<file path="src/rtl/doppler_spi_master.sv">
// 16-bit mode-0 SPI master with CS setup/hold/idle framing and a 2-FF MISO synchroniser.
// Define DOPPLER_SPIM_LSB_FIRST_EN to shift LSB first (timing unchanged).
module doppler_spi_master #(
  parameter int CLK_DIV  = 4,
  parameter int CS_SETUP = 4,
  parameter int CS_HOLD  = 4,
  parameter int CS_IDLE  = 4
) (
  input  logic        clk,
  input  logic        resetn,
  input  logic        start,
  input  logic [15:0] tx_data,
  output logic        busy,
  output logic        done,
  output logic [15:0] rx_data,
  output logic        spi_sck,
  output logic        spi_cs_n,
  output logic        spi_mosi,
  input  logic        spi_miso
);

  localparam int CW = 16;

  typedef enum logic [2:0] {
    IDLE     = 3'd0,
    LEAD     = 3'd1,
    SHIFT_LO = 3'd2,
    SHIFT_HI = 3'd3,
    LAG      = 3'd4,
    GAP      = 3'd5
  } state_t;

  state_t        state_q, state_d;
  logic [CW-1:0] cnt_q, cnt_d;
  logic [3:0]    bit_q, bit_d;
  logic [15:0]   tx_q, tx_d;
  logic [15:0]   rxsh_q, rxsh_d;
  logic [15:0]   rx_data_q, rx_data_d;
  logic          miso_s1_q, miso_s2_q;
  logic          sck_q, sck_d;
  logic          cs_n_q, cs_n_d;
  logic          mosi_q, mosi_d;
  logic          done_q, done_d;
  logic          phase_last;
  logic          tx_bit;
  logic [15:0]   tx_shifted;
  logic [15:0]   rx_shifted;

`ifdef DOPPLER_SPIM_LSB_FIRST_EN
  assign tx_shifted = {1'b0, tx_q[15:1]};
  assign rx_shifted = {miso_s2_q, rxsh_q[15:1]};
  assign tx_bit     = tx_d[0];
`else
  assign tx_shifted = {tx_q[14:0], 1'b0};
  assign rx_shifted = {rxsh_q[14:0], miso_s2_q};
  assign tx_bit     = tx_d[15];
`endif

  always_comb begin
    phase_last = 1'b0;
    case (state_q)
      LEAD:               phase_last = (cnt_q == CW'(CS_SETUP - 1));
      SHIFT_LO, SHIFT_HI: phase_last = (cnt_q == CW'(CLK_DIV - 1));
      LAG:                phase_last = (cnt_q == CW'(CS_HOLD - 1));
      GAP:                phase_last = (cnt_q == CW'(CS_IDLE - 1));
      default:            phase_last = 1'b0;
    endcase
  end

  always_comb begin
    state_d   = state_q;
    cnt_d     = cnt_q + CW'(1);
    bit_d     = bit_q;
    tx_d      = tx_q;
    rxsh_d    = rxsh_q;
    rx_data_d = rx_data_q;
    done_d    = 1'b0;
    case (state_q)
      IDLE: begin
        cnt_d = '0;
        if (start) begin
          state_d = LEAD;
          tx_d    = tx_data;
          bit_d   = 4'd15;
          rxsh_d  = '0;
        end
      end
      LEAD: begin
        if (phase_last) begin
          state_d = SHIFT_LO;
          cnt_d   = '0;
        end
      end
      SHIFT_LO: begin
        // MISO is captured on the same edge that raises SCK.
        if (phase_last) begin
          state_d = SHIFT_HI;
          cnt_d   = '0;
          rxsh_d  = rx_shifted;
        end
      end
      SHIFT_HI: begin
        if (phase_last) begin
          cnt_d = '0;
          if (bit_q == 4'd0) begin
            state_d = LAG;
          end else begin
            state_d = SHIFT_LO;
            bit_d   = bit_q - 4'd1;
            tx_d    = tx_shifted;
          end
        end
      end
      LAG: begin
        if (phase_last) begin
          state_d   = GAP;
          cnt_d     = '0;
          rx_data_d = rxsh_q;
          done_d    = 1'b1;
        end
      end
      GAP: begin
        if (phase_last) begin
          state_d = IDLE;
          cnt_d   = '0;
        end
      end
      default: begin
        state_d = IDLE;
        cnt_d   = '0;
      end
    endcase
  end

  // Pin outputs are registered from the next state so they are glitch-free.
  always_comb begin
    sck_d  = (state_d == SHIFT_HI);
    cs_n_d = (state_d == IDLE) || (state_d == GAP);
    mosi_d = 1'b0;
    if ((state_d == LEAD) || (state_d == SHIFT_LO) ||
        (state_d == SHIFT_HI) || (state_d == LAG)) begin
      mosi_d = tx_bit;
    end
  end

  always_ff @(posedge clk or negedge resetn) begin
    if (!resetn) begin
      state_q   <= IDLE;
      cnt_q     <= '0;
      bit_q     <= '0;
      tx_q      <= '0;
      rxsh_q    <= '0;
      rx_data_q <= '0;
      miso_s1_q <= 1'b0;
      miso_s2_q <= 1'b0;
      sck_q     <= 1'b0;
      cs_n_q    <= 1'b1;
      mosi_q    <= 1'b0;
      done_q    <= 1'b0;
    end else begin
      state_q   <= state_d;
      cnt_q     <= cnt_d;
      bit_q     <= bit_d;
      tx_q      <= tx_d;
      rxsh_q    <= rxsh_d;
      rx_data_q <= rx_data_d;
      miso_s1_q <= spi_miso;
      miso_s2_q <= miso_s1_q;
      sck_q     <= sck_d;
      cs_n_q    <= cs_n_d;
      mosi_q    <= mosi_d;
      done_q    <= done_d;
    end
  end

  assign busy     = (state_q != IDLE);
  assign done     = done_q;
  assign rx_data  = rx_data_q;
  assign spi_sck  = sck_q;
  assign spi_cs_n = cs_n_q;
  assign spi_mosi = mosi_q;

endmodule

</file>
<file path="config.mk">
export PLATFORM = ihp-sg13g2
export DESIGN_NAME = doppler_spi_master
export DESIGN_NICKNAME = d
export VERILOG_FILES = /design/src/rtl/doppler_spi_master.sv
export SDC_FILE = /design/constraint.sdc
export NUM_CORES = 1
export LEC_CHECK = 0
export ABC_CLOCK_PERIOD_IN_PS = 1520
export BUFFER_PORTS_ARGS = -buffer_cell sg13g2_buf_2
export CORE_MARGIN = 20
export CORE_UTILIZATION = 57
export DETAILED_ROUTE_END_ITERATION = 8
export HOLD_SLACK_MARGIN = 0.02
export PLACE_DENSITY = 0.87
export SYNTH_ARGS = -nofsm -noshare
export SYNTH_HDL_FRONTEND = slang
export SYNTH_SLANG_ARGS = --single-unit
</file>
<file path="constraint.sdc">
create_clock -name clk -period 1.52 [get_ports clk]
set_input_delay 0.152 -clock clk [delete_from_list [all_inputs] [get_ports clk]]
set_output_delay 0.152 -clock clk [all_outputs]
set_load 0.005 [all_outputs]
</file>
==> results.toml, run 1 <==
[setup_path]
worstRegToRegCells = 7
arrival_ps = 1640
path_max_fanout = 8
worstReg2RegEnd = "tx_q[4]"
cp-startpoint = "cnt_q[10]"
worst-r2r-setup-slack_ps = 80
end_kind = "flop"
crit_required_ps = 1720
path_class = "reg2reg"
r2r-start = "cnt_q[10]"
start_kind = "flop"

[cts]
clock_path_buffers = 2
cts_tree = "built"
numCtsBuffers = 17
h-tree-depth = 4
clk_pin_slew_worst_paths_ps = 30
clock-sinks = 77
clk_latency_ps = 340
cts_root_buf = "buf_4"

[power_and_ir_drop]
switchingPower_mw = 1.10
p_seq_share_pct = 62.0
leakagePower_nw = 233
pwr-share-clk_pct = 23.3
finalPower_mw = 5.56
powerDensity_mw_per_mm2 = 754
switching_share_pct = 19.8
ir_drop_mv = 5.50
p_int_mw = 4.46
comb_power_share_pct = 14.7

[logic_synthesis]
syn-num-nets = 322
synthesis.area_sq_mm = 0.00623
synthCells = 302
synth_ff_type = "dfrbpq_1"
avgSynthCellArea_sq_um = 20.6
seq_area_frac_synth_pct = 60.5
synth_cell_type_count = 32
synth_warnings = 1
synth_seq_cells = 77

[finish]
mostFrequentLayoutCells = "dfrbpq_1 (77), buf_2 (41), buf_1 (36)"
drive_gt1_share_pct = 16.6
final_cells = 398
design_area_sq_mm = 0.00737
antenna_cells = 0
nets = 417
seq_area_sq_mm = 0.00377
fillers = 426
multi_input_area_sq_mm = 0.00218
final_common_cell = "dfrbpq_1"
area_growth_pct = 18.2

[global_routing]
antenna_found_initial = 0
grt_pass1_vias = 2332
grt_max_degree = 17
grt_overflow = 0
track_usage_pct = 6.27
grt_pass1_wl_mm = 14.8

[hold_path]
hold_depth = 3
hold-path-endpoint = "tx_q[11]"
hp-class = "in2reg"
min-delay-start = "tx_data[11]"

[timing]
fin_worst_skew_ps = 6.32
worst_pin_slew_ps = 271
hold_violations = 0
setup_ws_ps = 80.7
slew-limit-headroom_pct = 89.2
setup_viol = 0
drv_fanout = 1
post-route-period-util_pct = 94.7
fin_crit_ps = 1440
holdWs_ps = 44.3
fmaxAchievable_ghz = 0.695
drv_slew = 0

[drt]
drc = 0
vias = 2420
initialDrtViolationCount = 158
postRouteWirelength_mm = 9.46
first_pass_iters = 4
wl_per_cell_um = 23.8
vias_per_cell = 6.08
postRouteAntennaNets = 0

[outcome]
failed_checks = "max-fanout violations"
status = "finished with violations"

[floorplanning]
start_util_pct = 60.9
die_h_um = 145
n_tap_cell = 0
core_area_sq_mm = 0.0102
fp.dieW_um = 145
rows = 26
fp.dieArea_sq_mm = 0.0209
ioPinCount = 41

[place]
dpl.cell_count = 363
port_buffers = 40
hpwl_mm = 6.99
place.gp.congestion = 0.498
place_ws_ps = 87.3
place_area_sq_mm = 0.00672

[job]
max-cap-violations = 0
[critical path, stage by stage (launching register included)]
cell and delay, ps:
dfrbpq_1 210, or4_1 210, or4_1 250, nor4_2 210, buf_4 160, buf_2 120
a22oi_1 80, o21ai_1 60
[synthesized netlist by cell type, types with 4 or more instances]
| library cell | number | area share [%] |
|---|---|---|
| buf_1 | 11 | 1.3 |
| xor2_1 | 10 | 2.3 |
| inv_1 | 19 | 1.7 |
| and2_1 | 21 | 3.1 |
| mux2_1 | 34 | 9.9 |
| nand2b_1 | 5 | 0.73 |
| nand2_1 | 8 | 0.93 |
| and3_1 | 4 | 0.82 |
| o21ai_1 | 18 | 2.6 |
| xnor2_1 | 6 | 1.4 |
| nor3_1 | 7 | 1.0 |
| nand3_1 | 6 | 0.87 |
| a21oi_1 | 5 | 0.73 |
| nand4_1 | 4 | 0.70 |
| nor4_1 | 6 | 1.0 |
| dfrbpq_1 | 77 | 61 |
| a22oi_1 | 15 | 2.6 |
| nor2_1 | 24 | 2.8 |
[power by group through the flow]
stage	Sequential, mW	Clock [mW]	Combinational [mW]
after floorplan	3.41	0	0.583
after global placement	3.46	0	0.740
after detailed placement	3.47	0	0.775
after CTS	3.44	1.32	0.794
after global routing	3.47	1.40	0.901
final	3.45	1.29	0.816
[final cells by class]
type | count | area share (%)
clock inverter | 3 | 0.222
clock buffer | 17 | 5.32
multi-input combinational | 189 | 29.5
inverter | 19 | 1.40
sequential | 77 | 51.2
timing repair buffer | 93 | 12.3
[worst max path at each step]
stage	endpoint
floorplan	rx_data[0]
global placement	tx_q[3]
detailed placement	tx_q[4]
CTS	tx_q[4]
global route	tx_q[4]
finish	tx_q[4]
[per-stage QoR]
| step | TNS, ps | utilization (%) |
|---|---|---|
| floorplan | 0 | - |
| global placement | 0 | 65.7 |
| detailed placement | 0 | 65.7 |
| CTS | 0 | 70.6 |
| global route | -7.01 | 72.0 |
| finish | 0 | 72.0 |
[metal layers]
layer | vias up | global-route usage, % | wire length (um)
Metal1 | 1293 | - | -
Metal2 | 1037 | 17.1 | 5250
Metal3 | 90 | 8.99 | 3840
Metal4 | 0 | 0 | 371
Metal5 | - | 0 | 0
[sequential cells by signal (all words and copies together) (netlist names)]
signal / flops
bit_q: 4
miso_s2_q: 1
state_q: 3
done: 1
rxsh_q: 16
spi_sck: 1
spi_cs_n: 1
cnt_q: 16
miso_s1_q: 1
tx_q: 16
rx_data: 16
spi_mosi: 1
[logic make-up after synthesis]
| kind of cell | after synthesis | synth area share (%) |
|---|---|---|
| compound gates | 40 | 6.43 |
| buf+inv | 36 | 4.60 |
| simple gates | 99 | 14.8 |
| mux | 34 | 9.90 |
| xor+xnor | 16 | 3.73 |
| flops | 77 | 60.5 |
[what timing repair did]
item | 4_1_cts | 5_1_grt
hold buffers | 6 | 7
setup endpoints to repair | 0 | 1
resized for setup | 0 | 2
endpoints found under the hold margin | 6 | 7
setup buffers | 0 | 2
Power figures use the tool's default switching activity.
==> run 2: changes to the inputs <==
--- a/config.mk
+++ b/config.mk
@@ -12,6 +12,7 @@
 export DETAILED_ROUTE_END_ITERATION = 8
 export HOLD_SLACK_MARGIN = 0.02
 export PLACE_DENSITY = 0.87
+export REMOVE_ABC_BUFFERS = 1
 export SYNTH_ARGS = -nofsm -noshare
 export SYNTH_HDL_FRONTEND = slang
 export SYNTH_SLANG_ARGS = --single-unit
==> run 2 against run 1 <==
- the flow still finishes with violations (max-fanout violations)
- sequential share of layout area is 0.86 points higher
- register-to-register slack hardly changed
- via count is 3.3% lower
- critical path type unchanged
==> results.toml, run 2 (synthesis results as in run 1) <==
[finish]
design_area_sq_mm = 0.00725
fin_util_pct = 70.8
antenna_cells = 0
final_common_cell = "dfrbpq_1"
drive_gt1_share_pct = 16.7
fillers = 436
nets = 409
area_growth_pct = 16.3
mostFrequentLayoutCells = "dfrbpq_1 (77), buf_2 (42), mux2_1 (34)"

[setup_path]
arrival_ps = 1650
path_class = "reg2reg"
slowest_stage = "or4_1"
cpPeakStageDelay_ps = 260
path_delay_family = "simple AND/OR/NAND/NOR gates"
cp.buffers_inverters = 1
start_kind = "flop"
crit_top_cell = "or4_1"
end_kind = "flop"
crit_required_ps = 1730
path_max_fanout = 7
path_cells = "or4_1, or4_1, nor2_2, and3_1, buf_2, mux2_1"

[power_and_ir_drop]
leakagePower_nw = 239
finalPower_mw = 5.53
powerDensity_mw_per_mm2 = 763
ir_drop_mv = 6.94

[outcome]
status = "finished with violations"
failed_checks = "max-fanout violations"

[floorplanning]
core_area_sq_mm = 0.0102
start_util_pct = 60.9
rows = 26
die_h_um = 145
n_tap_cell = 0
fp.dieW_um = 145
ioPinCount = 41
fp.dieArea_sq_mm = 0.0209

[timing]
fin_crit_ps = 1440
worst_pin_slew_ps = 279
fmaxAchievable_ghz = 0.695
drv_fanout = 1
grt_setup_unrepaired = "false"
hold_violations = 0
setup_viol = 0
slew-limit-headroom_pct = 88.9
setup_ws_ps = 81.4
drv_slew = 0
fin_worst_skew_ps = 3.55
post-route-period-util_pct = 94.6

[global_routing]
grt_max_degree = 17
grt_pass1_vias = 2366
grt_pass1_wl_mm = 14.9
antenna_found_initial = 0
track_usage_pct = 6.33
grt_overflow = 0

[job]
max-cap-violations = 0

[place]
place_area_sq_mm = 0.00670
port_buffers = 40
place_ws_ps = 4.98
place.gp.congestion = 0.521
hpwl_mm = 6.97

[drt]
first_pass_iters = 4
drc = 0
drt-metal2-wl_mm = 5.01
initialDrtViolationCount = 150
postRouteWirelength_mm = 9.38
wl_per_cell_um = 24.0
postRouteAntennaNets = 0
vias_per_cell = 6.00
vias = 2340
metal3_wirelength_mm = 4.11
route.metal4.wl_um = 255

[cts]
clk_latency_ps = 330
clock_path_buffers = 2
cts_setup_buffers = 0
numCtsBuffers = 17
clk_pin_slew_worst_paths_ps = 30
h-tree-depth = 4
cts_tree = "built"
clock-sinks = 77
cts_root_buf = "buf_4"

[hold_path]
hp-class = "in2reg"
==> run 2: cell types whose count changed in the layout (fill, tap and decap cells not counted), sizes merged <==
cell | before | now
buf | 97 | 94
dlygate4sd3 | 13 | 8
==> run 2: path summary, 6_finish.rpt <==
| kind | start | to | slack [ps] | depth (start not counted) |
|---|---|---|---|---|
| worst max-delay path | cnt_q[10] | rx_data[11] | 80 | 6 |
| worst min-delay path | tx_data[7] | tx_q[7] | 40 | 3 |
| worst max register to register | cnt_q[10] | rx_data[11] | 80 | 6 |
| worst min register to register | miso_s1_q | miso_s2_q | 200 | 0 |
| max in group asynchronous | resetn | rx_data[1] | 950 | 3 |
| min in group asynchronous | resetn | tx_q[5] | 60 | 1 |
==> run 2: tightest hold or removal path, cell delays in order <==
cell	delay, ps
buf_2	50
a22oi_1	70
o21ai_1	40
==> run 2: metal layers <==
| layer | up-vias | track usage [%] | share of wire, % |
|---|---|---|---|
| Metal1 | 1273 | - | - |
| Metal2 | 1012 | 16.7 | 53 |
| Metal3 | 55 | 9.52 | 44 |
| Metal4 | 0 | 0 | 2.7 |
| Metal5 | - | 0 | 0 |
==> run 2: power breakdown <==
| group | total (mW) | switching (mW) | internal [mW] |
|---|---|---|---|
| clock network | 1.29 | 0.490 | 0.797 |
| logic | 0.797 | 0.420 | 0.377 |
| registers | 3.45 | 0.177 | 3.27 |
==> run 2: final cells by class <==
class                           count  area [sq um]  area share, %
Sequential cell                    77          3770           52.1
Timing Repair Buffer               85           789           10.9
Inverter                           19           103           1.43
Clock buffer                       17           392           5.41
Multi-Input combinational cell    189          2170           30.0
Clock inverter                      3          16.3          0.225
==> run 2: through the flow <==
stage	setup TNS, ps	hold slack (ps)	std cells
after CTS	0	20.0	389
after global routing	0	25.1	390
after detailed placement	0	189	362
after global placement	0	185	362
after floorplan	-2290	184	285
final	0	44.4	390
==> run 2: what timing repair did <==
action                                 4_1_cts  5_1_grt
setup endpoints to repair                    1        9
gates resized for setup                      1        1
hold buffers                                 7        1
pin swaps                                    0        1
endpoints found under the hold margin        7        1
==> run 3: changes to the inputs <==
--- a/config.mk
+++ b/config.mk
@@ -5,13 +5,14 @@
 export SDC_FILE = /design/constraint.sdc
 export NUM_CORES = 1
 export LEC_CHECK = 0
+export ABC_AREA = 1
 export ABC_CLOCK_PERIOD_IN_PS = 1520
 export BUFFER_PORTS_ARGS = -buffer_cell sg13g2_buf_2
 export CORE_MARGIN = 20
-export CORE_UTILIZATION = 57
+export CORE_UTILIZATION = 35
 export DETAILED_ROUTE_END_ITERATION = 8
 export HOLD_SLACK_MARGIN = 0.02
-export PLACE_DENSITY = 0.87
+export PLACE_DENSITY = 0.6
 export REMOVE_ABC_BUFFERS = 1
 export SYNTH_ARGS = -nofsm -noshare
 export SYNTH_HDL_FRONTEND = slang
==> run 3 against run 2 <==
- the flow still finishes with violations (max-fanout violations)
- total power shrank 25%
- cell area is 1.4% higher
- sequential cell count unchanged
- clock-buffer cell count unchanged
- worst setup slack improved by 36 ps
- via count grew 13%
- critical path type unchanged
- largest cell class unchanged
- highest routed layer unchanged
==> results.toml, run 3 <==
[hold_path]
hold-path-endpoint = "tx_q[11]"
hold_depth = 3
hp-class = "in2reg"
min-delay-start = "tx_data[11]"

[timing]
post-route-period-util_pct = 92.3
slew-limit-headroom_pct = 91.1
drv_fanout = 1
setup_viol = 0
hold_violations = 0
finalSetupTns_ps = 0
drv_slew = 0
fmaxAchievable_ghz = 0.713
worst_pin_slew_ps = 223
setup_ws_ps = 117
fin_crit_ps = 1400
fin_worst_skew_ps = 3.21

[place]
place.gp.congestion = 0.507
place_area_sq_mm = 0.00662
hpwl_mm = 7.55
port_buffers = 40
place_ws_ps = 36.4
dpl.cell_count = 427

[finish]
nets = 489
fillers = 993
drive_gt1_share_pct = 16.0
mostFrequentLayoutCells = "dfrbpq_1 (76), nand2_1 (61), inv_1 (52)"
design_area_sq_mm = 0.00734
antenna_cells = 0
final_common_cell = "dfrbpq_1"
area_growth_pct = 22.7
final_cells = 470

[floorplanning]
n_tap_cell = 0
ioPinCount = 41
fp.dieW_um = 171
die_h_um = 171
rows = 33
start_util_pct = 36.8
core_area_sq_mm = 0.0163
fp.dieArea_sq_mm = 0.0292

[setup_path]
path_cells = "nand2_2, nor3_2, nand4_1, nor3_2, nand4_1, nor3_2, nand2_2, nand2b_2, nor2b_2"
r2r-start = "cnt_q[0]"
path_max_fanout = 4
crit_top_cell = "nor3_2"
path_class = "reg2reg"
arrival_ps = 1620
end_kind = "flop"
cpPeakStageDelay_ps = 210
crit_required_ps = 1740
worstRegToRegCells = 9
worst-r2r-setup-slack_ps = 120
worstReg2RegEnd = "cnt_q[15]"
cp.buffers_inverters = 0
path_delay_family = "simple AND/OR/NAND/NOR gates"
start_kind = "flop"
slowest_stage = "nand4_1"

[power_and_ir_drop]
finalPower_mw = 4.15
ir_drop_mv = 4.75
powerDensity_mw_per_mm2 = 565
leakagePower_nw = 595

[logic_synthesis]
synthCells = 353
synth.area.top_cells = "dfrbpq_1 (63%), nand2_1 (7.5%), o21ai_1 (6.1%), inv_1 (4.5%), nor2_1 (4.1%)"
synth_cell_type_count = 21
avgSynthCellArea_sq_um = 17.0
yosys.area.top_type = "dfrbpq_1"
synth_top_area_share_pct = 63.0
yosys-top-cells-count = "dfrbpq_1 (77), nand2_1 (62), inv_1 (50), o21ai_1 (40), nor2_1 (34)"
yosysMostFrequentCell = "dfrbpq_1"
synth_ff_type = "dfrbpq_1"
synth_warnings = 1
seq_area_frac_synth_pct = 63.0
synth_seq_cells = 77
synthesis.area_sq_mm = 0.00599

[drt]
postRouteAntennaNets = 0
wl_per_cell_um = 21.3
vias = 2643
maxUsedRoutingLayer = "Metal4"
first_pass_iters = 4
route.metal4.wl_um = 76
vias_per_cell = 5.62
drt-metal2-wl_mm = 5.37
drc = 0
initialDrtViolationCount = 65
metal3_wirelength_mm = 4.56
postRouteWirelength_mm = 10.0

[global_routing]
grt_max_degree = 17
grt_overflow = 0
track_usage_pct = 5.00
antenna_found_initial = 0
grt_pass1_wl_mm = 16.5
grt_pass1_vias = 2842

[outcome]
failed_checks = "max-fanout violations"
status = "finished with violations"

[cts]
h-tree-depth = 4
clk_pin_slew_worst_paths_ps = 30
numCtsBuffers = 17
cts_tree = "built"
cts_root_buf = "buf_4"
clock_path_buffers = 2
clock-sinks = 77
clk_latency_ps = 340

[job]
max-cap-violations = 0
==> run 3: cell count changes after synthesis, sizes merged, moves of 6 or more <==
cell and delta:
xnor2 -6, xor2 -10, inv +31, nand2 +56, mux2 -34, nor3 +12
o21ai +22, nand3 +12, and2 -19, nor2 +9
==> run 3: what timing repair did <==
item                       in CTS  in global routing
setup endpoints to repair       0                 30
setup buffers                   0                  8
hold buffers                   15                  0
hold endpoints to repair       15                  0
gates resized for setup         0                  4
==> run 3: how the worst max path moves through the flow <==
stage	start	to	slack [ps]	cells after the start
finish	cnt_q[0]	cnt_q[15]	120	9
global route	cnt_q[0]	cnt_q[15]	-2	9
CTS	cnt_q[5]	rxsh_q[9]	20	10
detailed placement	cnt_q[9]	rxsh_q[9]	40	10
global placement	cnt_q[0]	cnt_q[15]	130	9
floorplan	state_q[0]	bit_q[3]	-30	7
==> run 3: logic make-up after synthesis <==
kind of cell / Yosys count / synth area share [%]
compound gates: 62 / 9.93
buf+inv: 63 / 6.21
flops: 77 / 63.0
simple gates: 151 / 20.9
==> run 3: power by group <==
part           internal [mW]  switching (mW)
clock                  0.799           0.514
combinational         0.0497          0.0452
sequential              2.73         0.00745
total                   3.58           0.567
==> run 3: stage by stage <==
step           hold WS [ps]  utilization [%]
3_3_place_gp            185             40.6
2_1_floorplan           184                -
3_5_place_dp            188             40.7
4_1_cts                20.6             44.7
5_1_grt                21.5             45.1
6_report               29.5             45.1
==> run 3: worst min-delay path: cells and delay by family <==
kind	cells	cell delay [ps]
AOI/OAI and AO/OA	1	60
buffers and inverters	1	50
and+or+nand+nor	1	30
==> run 3: area by class of cell <==
class,count,area [sq um],area share [%]
clock buffer,17,392,5.34
clock inverter,3,16.3,0.222
inverter,50,274,3.73
multi-input combinational,213,1850,25.1
sequential,77,3770,51.4
timing repair buffer,110,1040,14.2
==> run 3: per-layer routing <==
layer   GRT usage [%]  vias up
Metal4              0        0
Metal3           8.36       24
Metal1              -     1464
Metal5              0        -
Metal2           12.1     1155
